## src/rtl/decap_packet_gen.sv

```systemverilog
// DFX packet decapsulator: rebuilds one DATA_DFX_WIDTH-bit packet from a stream of
// AURORA_DATA_WIDTH-bit frames, checks frame headers and presents the result through a
// valid/ready holding register.
module decap_packet_gen #(
    parameter int unsigned DATA_WIDTH        = 1024,
    parameter int unsigned ADDR_WIDTH        = 10,
    parameter int unsigned DATA_DFX_WIDTH    = DATA_WIDTH + ADDR_WIDTH,
    parameter int unsigned AURORA_DATA_WIDTH = 64,
    parameter int unsigned HDR_WIDTH         = 9,
    parameter int unsigned RD_LATENCY        = 1,
    localparam int unsigned SLICE_WIDTH      = AURORA_DATA_WIDTH - HDR_WIDTH,
    localparam int unsigned NUM_FRAMES       = (DATA_DFX_WIDTH + SLICE_WIDTH - 1) / SLICE_WIDTH,
    localparam int unsigned LAST_BITS        = DATA_DFX_WIDTH - (NUM_FRAMES - 1) * SLICE_WIDTH,
    localparam int unsigned CNT_W            = $clog2(NUM_FRAMES + 1)
) (
    input  logic                         clk,
    input  logic                         rst_n,
    input  logic                         rd_en,
    input  logic [AURORA_DATA_WIDTH-1:0] data_in_dfx,
    input  logic                         out_ready,
    output logic                         decap_ready,
    output logic [DATA_DFX_WIDTH-1:0]    data_dfx_recv,
    output logic                         valid_dfx_data,
    output logic                         done_decap_pkt,
    output logic                         err_seq,
    output logic                         err_len,
    output logic                         err_ovf,
    output logic [CNT_W-1:0]             frame_cnt
);

    localparam int unsigned SEQ_W = HDR_WIDTH - 2;

    typedef enum logic [0:0] {StIdle, StAssemble} state_t;

    state_t                   state;
    logic [RD_LATENCY-1:0]    rd_dly;
    logic [DATA_DFX_WIDTH-1:0] asm_buf;
    logic [DATA_DFX_WIDTH-1:0] pkt;

    logic                     fv;
    logic [SLICE_WIDTH-1:0]   slice;
    logic                     sof;
    logic                     eof;
    logic [SEQ_W-1:0]         seq;
    logic                     last_frame;
    logic [CNT_W-1:0]         wr_idx;
    int unsigned              inflight;

    logic do_start, do_append, do_complete, set_err_seq, set_err_len;

    assign fv         = rd_dly[RD_LATENCY-1];
    assign slice      = data_in_dfx[AURORA_DATA_WIDTH-1:HDR_WIDTH];
    assign sof        = data_in_dfx[HDR_WIDTH-1];
    assign eof        = data_in_dfx[HDR_WIDTH-2];
    assign seq        = data_in_dfx[SEQ_W-1:0];
    assign last_frame = (32'(frame_cnt) == NUM_FRAMES - 1);
    assign wr_idx     = do_start ? '0 : frame_cnt;

    // Read strobe delay line: its tail marks the cycle the frame is on data_in_dfx
    always_ff @(posedge clk or negedge rst_n) begin
        if (!rst_n) begin
            rd_dly <= '0;
        end else begin
            rd_dly[0] <= rd_en;
            for (int unsigned i = 1; i < RD_LATENCY; i++) begin
                rd_dly[i] <= rd_dly[i-1];
            end
        end
    end

    // Header decode: exactly one action (or error) per valid frame, in priority order
    always_comb begin
        do_start    = 1'b0;
        do_append   = 1'b0;
        do_complete = 1'b0;
        set_err_seq = 1'b0;
        set_err_len = 1'b0;
        if (fv) begin
            if (state == StIdle || sof) begin
                // SOF inside a packet is itself a violation; the frame then restarts assembly
                if (state == StAssemble) set_err_seq = 1'b1;
                if (sof) begin
                    if (seq != '0) begin
                        set_err_seq = 1'b1;
                    end else if (NUM_FRAMES == 1) begin
                        if (eof) do_complete = 1'b1;
                        else     set_err_len = 1'b1;
                    end else begin
                        do_start = 1'b1;
                    end
                end
            end else if (32'(seq) != 32'(frame_cnt)) begin
                set_err_seq = 1'b1;
            end else if (last_frame != eof) begin
                set_err_len = 1'b1;
            end else if (!last_frame) begin
                do_append = 1'b1;
            end else begin
                do_complete = 1'b1;
            end
        end
    end

    // Completed packet: buffered slices plus the final slice straight from the current frame
    always_comb begin
        pkt = asm_buf;
        pkt[DATA_DFX_WIDTH-1 -: LAST_BITS] = slice[LAST_BITS-1:0];
    end

    // Reads still in the delay line that will land on frame_cnt
    always_comb begin
        inflight = 0;
        for (int unsigned i = 0; i < RD_LATENCY; i++) begin
            inflight = inflight + 32'(rd_dly[i]);
        end
    end

    assign decap_ready = !valid_dfx_data || out_ready ||
                         (32'(frame_cnt) + inflight < NUM_FRAMES - 1);

    // Assembly FSM, buffer, output holding register and registered pulses
    always_ff @(posedge clk or negedge rst_n) begin
        if (!rst_n) begin
            state          <= StIdle;
            frame_cnt      <= '0;
            asm_buf        <= '0;
            data_dfx_recv  <= '0;
            valid_dfx_data <= 1'b0;
            done_decap_pkt <= 1'b0;
            err_seq        <= 1'b0;
            err_len        <= 1'b0;
            err_ovf        <= 1'b0;
        end else begin
            done_decap_pkt <= 1'b0;
            err_ovf        <= 1'b0;
            err_seq        <= set_err_seq;
            err_len        <= set_err_len;

            if (valid_dfx_data && out_ready) valid_dfx_data <= 1'b0;

            if (do_start || do_append) begin
                for (int unsigned k = 0; k < NUM_FRAMES - 1; k++) begin
                    if (32'(wr_idx) == k) asm_buf[k*SLICE_WIDTH +: SLICE_WIDTH] <= slice;
                end
                frame_cnt <= do_start ? CNT_W'(1) : frame_cnt + 1'b1;
                state     <= StAssemble;
            end else if (do_complete) begin
                frame_cnt <= '0;
                state     <= StIdle;
                // A held, unaccepted packet wins; the new one is dropped and flagged
                if (!valid_dfx_data || out_ready) begin
                    data_dfx_recv  <= pkt;
                    valid_dfx_data <= 1'b1;
                    done_decap_pkt <= 1'b1;
                end else begin
                    err_ovf <= 1'b1;
                end
            end else if (set_err_seq || set_err_len) begin
                frame_cnt <= '0;
                state     <= StIdle;
            end
        end
    end

endmodule

```

## config.mk

```make
export PLATFORM = asap7
export DESIGN_NAME = decap_packet_gen
export DESIGN_NICKNAME = d
export VERILOG_FILES = /design/src/rtl/decap_packet_gen.sv
export SDC_FILE = /design/constraint.sdc
export NUM_CORES = 2
export LEC_CHECK = 0
export CAP_MARGIN = 40
export CORE_UTILIZATION = 68
export CORNER = TC
export DETAILED_ROUTE_END_ITERATION = 16
export DONT_BUFFER_PORTS = 1
export GPL_TIMING_DRIVEN = 1
export MAX_ROUTING_LAYER = M5
export PLACE_DENSITY = 0.93
export SLEW_MARGIN = 15
export SYNTH_ARGS = -nofsm -noshare
export SYNTH_HDL_FRONTEND = slang
export SYNTH_SLANG_ARGS = --single-unit
```

## constraint.sdc

```tcl
# times in ps, capacitances in fF
create_clock -name clk -period 686 [get_ports clk]
set_input_delay 34.3 -clock clk [delete_from_list [all_inputs] [get_ports clk]]
set_output_delay 34.3 -clock clk [all_outputs]
set_load 1 [all_outputs]
```

==> results.txt <==
1st-iter DRT viols -> 3419
PortBufs -> 0
Max Cap Viol -> 0
Max frequency -> 1540 MHz
Clock skew -> 16.6 ps
Register-to-Register Path Depth -> 9
CTS Buf Count -> 101
Htree depth -> 3
Setup_tns -> 0 ps
Cell mode on critical path -> BUFx2
Post-synthesis sequential area ratio -> 59.0%
GRT overflow -> 0
Commonest non-fill, non-tap cells in the layout -> 2036 x DFFASRHQNx1, 2036 x TIEHIx1, 1443 x INVx1
Cells after synthesis -> 8300
CP top delay family -> simple AND/OR/NAND/NOR gates
Core ar. -> 1920 um^2
Util after Layout -> 75.8%
Worst path required time -> 770 ps
Maximum VDD drop -> 4.54 mV
Pleak -> 1.24 uW
Biggest register -> data_dfx_recv
Largest regs -> data_dfx_recv: 1034 flops, asm_buf: 990 flops, frame_cnt: 5 flops
WHS -> 4.93 ps
Status -> finished with violations
Clock sinks -> 2036
Worst R2R Setup Slack -> 37 ps
CP arrival -> 733 ps
Post-cts resize count -> 0
Vias -> 88645
Via density -> 8.31
Final setup viols -> 0
CP max stage delay -> 118 ps
Row count -> 162
Synthesized area per cell -> 0.158 um^2
Hold-fix buffers, CTS -> 244
RSZ-0062 raised after global routing -> false
Ant diodes -> 0
CTS Root Buffer Type -> BUFx16f
Synth warn -> 1
Residual DRC -> 0
Failing checks -> slew limit
Setup crit end kind -> register
Critical path cell sequence -> XNOR2x1, BUFx2, OR5x1, OR5x2, BUFx6f, BUFx24, NAND2x1, OA21x2, BUFx2
Vias in the first global route -> 77547
Fin crit period -> 649 ps
Die ar. -> 2100 um^2
Final #Nets -> 10242
DR WL M3 -> 17.3 mm
Clock slew at reported path FFs -> 20 ps
Pin count of the biggest net entering global routing -> 292
GPL Wtd Cong -> 0.695
First-pass GRT wire length -> 50.5 mm
Largest register FFs -> 1034
Min-delay worst type -> in2async
CTS tree -> built
FF-to-FF End -> data_dfx_recv[1021]
Uppermost layer routed -> M5
Final-report hold violation count -> 0
DPL Wire Length -> 22.3 mm
M4 routed WL -> 8.19 mm
Number of buffers and inverters on the critical path -> 4
Routed Antenna Nets -> 0
Die Height -> 45.9 um
DR WL/cell -> 3.31 um
Unique masters post-synth -> 32
Crit Path Class -> reg2reg
Share of cells above drive strength 1 -> 25.7%
Slew headroom -> -44.8%
Worst Max-Slew Pin Slew -> 463 ps
Final std cells w/o fill -> 10667
Final Max Tran Viols -> 140
Critical-path top delay cell -> OR5x2
Setup Fix Bufs, Post-CTS -> 0
IO Pins -> 1113
Drt pass-1 iters -> 6
Initial Utilization -> 68.3%
Critical Path Fanout Max -> 133
Routed WL -> 35.3 mm
CTS max path bufs -> 3
Pre-CTS WS -> 114 ps
Setup crit start kind -> register
PnR worst setup slack -> 37.4 ps
Cell Area, Synth -> 1310 um^2
Clock latency on the worst-skew pair -> 114 ps
Post-Place Cells -> 10220
Critical path depth in cells -> 9
Area Overhead vs Synth -> 10.9%
Die width -> 45.9 um
Pwr dens -> 4170 nW/um^2
FF-to-FF Start -> frame_cnt[1]
All-Layer GR Usage -> 25.5%
DRT M2 WL -> 8.24 mm
Flops & latches, synth -> 2036
Period Utilization, post-route -> 94.5%
## worst max path at each step
stage | from | endpoint | slack, ps
after floorplan | frame_cnt[2] | data_dfx_recv[222] | 320
after global placement | frame_cnt[2] | data_dfx_recv[302] | 128
after detailed placement | frame_cnt[2] | data_dfx_recv[302] | 114
after CTS | frame_cnt[1] | data_dfx_recv[302] | 91
after global routing | frame_cnt[1] | data_dfx_recv[302] | 46
final | frame_cnt[1] | data_dfx_recv[1021] | 37
## layout make-up
type                    count  area (um^2)
well taps                 406         11.8
inverters                1445         63.3
clock inverters            41         5.26
clock buffers             149         50.8
flip-flops and latches   2036          772
multi-input cells        4164          416
tie cells                2036         89.1
fillers                  6540          464
repair buffers            390         42.6
## synth_stat cells (all sizes together)
library cell | count | area share, %
XNOR2 | 6 | 0.076
TIEHI | 1 | 0.0033
AND2 | 604 | 4.0
OA22 | 1 | 0.011
INV | 1445 | 4.8
AND3 | 8 | 0.053
NOR3 | 1 | 0.012
OR5 | 8 | 0.071
XOR2 | 5 | 0.061
AO21 | 344 | 2.3
OA21 | 1374 | 11
OR4 | 15 | 0.12
DFFASRHQN | 2036 | 59
OR2 | 8 | 0.053
OR3 | 63 | 0.42
AND4 | 8 | 0.062
BUF | 654 | 4.4
AND5 | 2 | 0.018
OAI21 | 379 | 3.4
NAND3 | 2 | 0.025
AO22 | 1 | 0.010
AO33 | 1 | 0.011
OA211 | 59 | 0.53
NAND2 | 669 | 4.5
AOI21 | 600 | 5.3
NOR2 | 6 | 0.040
## through the flow
| step | cell area, um^2 | total power [uW] |
|---|---|---|
| after detailed placement | 1370 | 3080 |
| final | 1450 | 6050 |
| after global routing | 1450 | 6120 |
| after CTS | 1450 | 5990 |
| after global placement | 1370 | 3080 |
| after floorplan | 1400 | 3030 |
## worst register-to-register path: stages (launching register included)
cell         delay, ps
DFFASRHQNx1        114
XNOR2x1             42
BUFx2               27
OR5x1               52
OR5x2              118
BUFx6f              63
BUFx24              37
NAND2x1            123
OA21x2              29
BUFx2               19
## per-layer routing
metal / track usage, % / up-vias
M5: 4.95 / 0
M3: 39.6 / 11833
M7: - / -
M6: - / 0
M2: 42.9 / 47899
M4: 9.92 / 1347
M1: - / 27566
## logic make-up after synthesis
family / count (synthesis) / share of synthesized area [%]
AO/OA/AOI/OAI: 2759 / 22.3
XOR/XNOR: 11 / 0.137
buffers and inverters: 2099 / 9.21
flip-flops: 2036 / 59.0
other: 1 / 0.00334
AND/OR/NAND/NOR: 1394 / 9.38
## report_power, final
part | total [uW] | internal [uW] | leakage, uW | switching, uW
combinational | 303 | 47.3 | 0.754 | 255
clock | 2950 | 1680 | 0.0867 | 1270
sequential | 2800 | 2790 | 0.396 | 5.64
total | 6050 | 4520 | 1.24 | 1530
No activity file was read; power rests on OpenSTA's default activity.
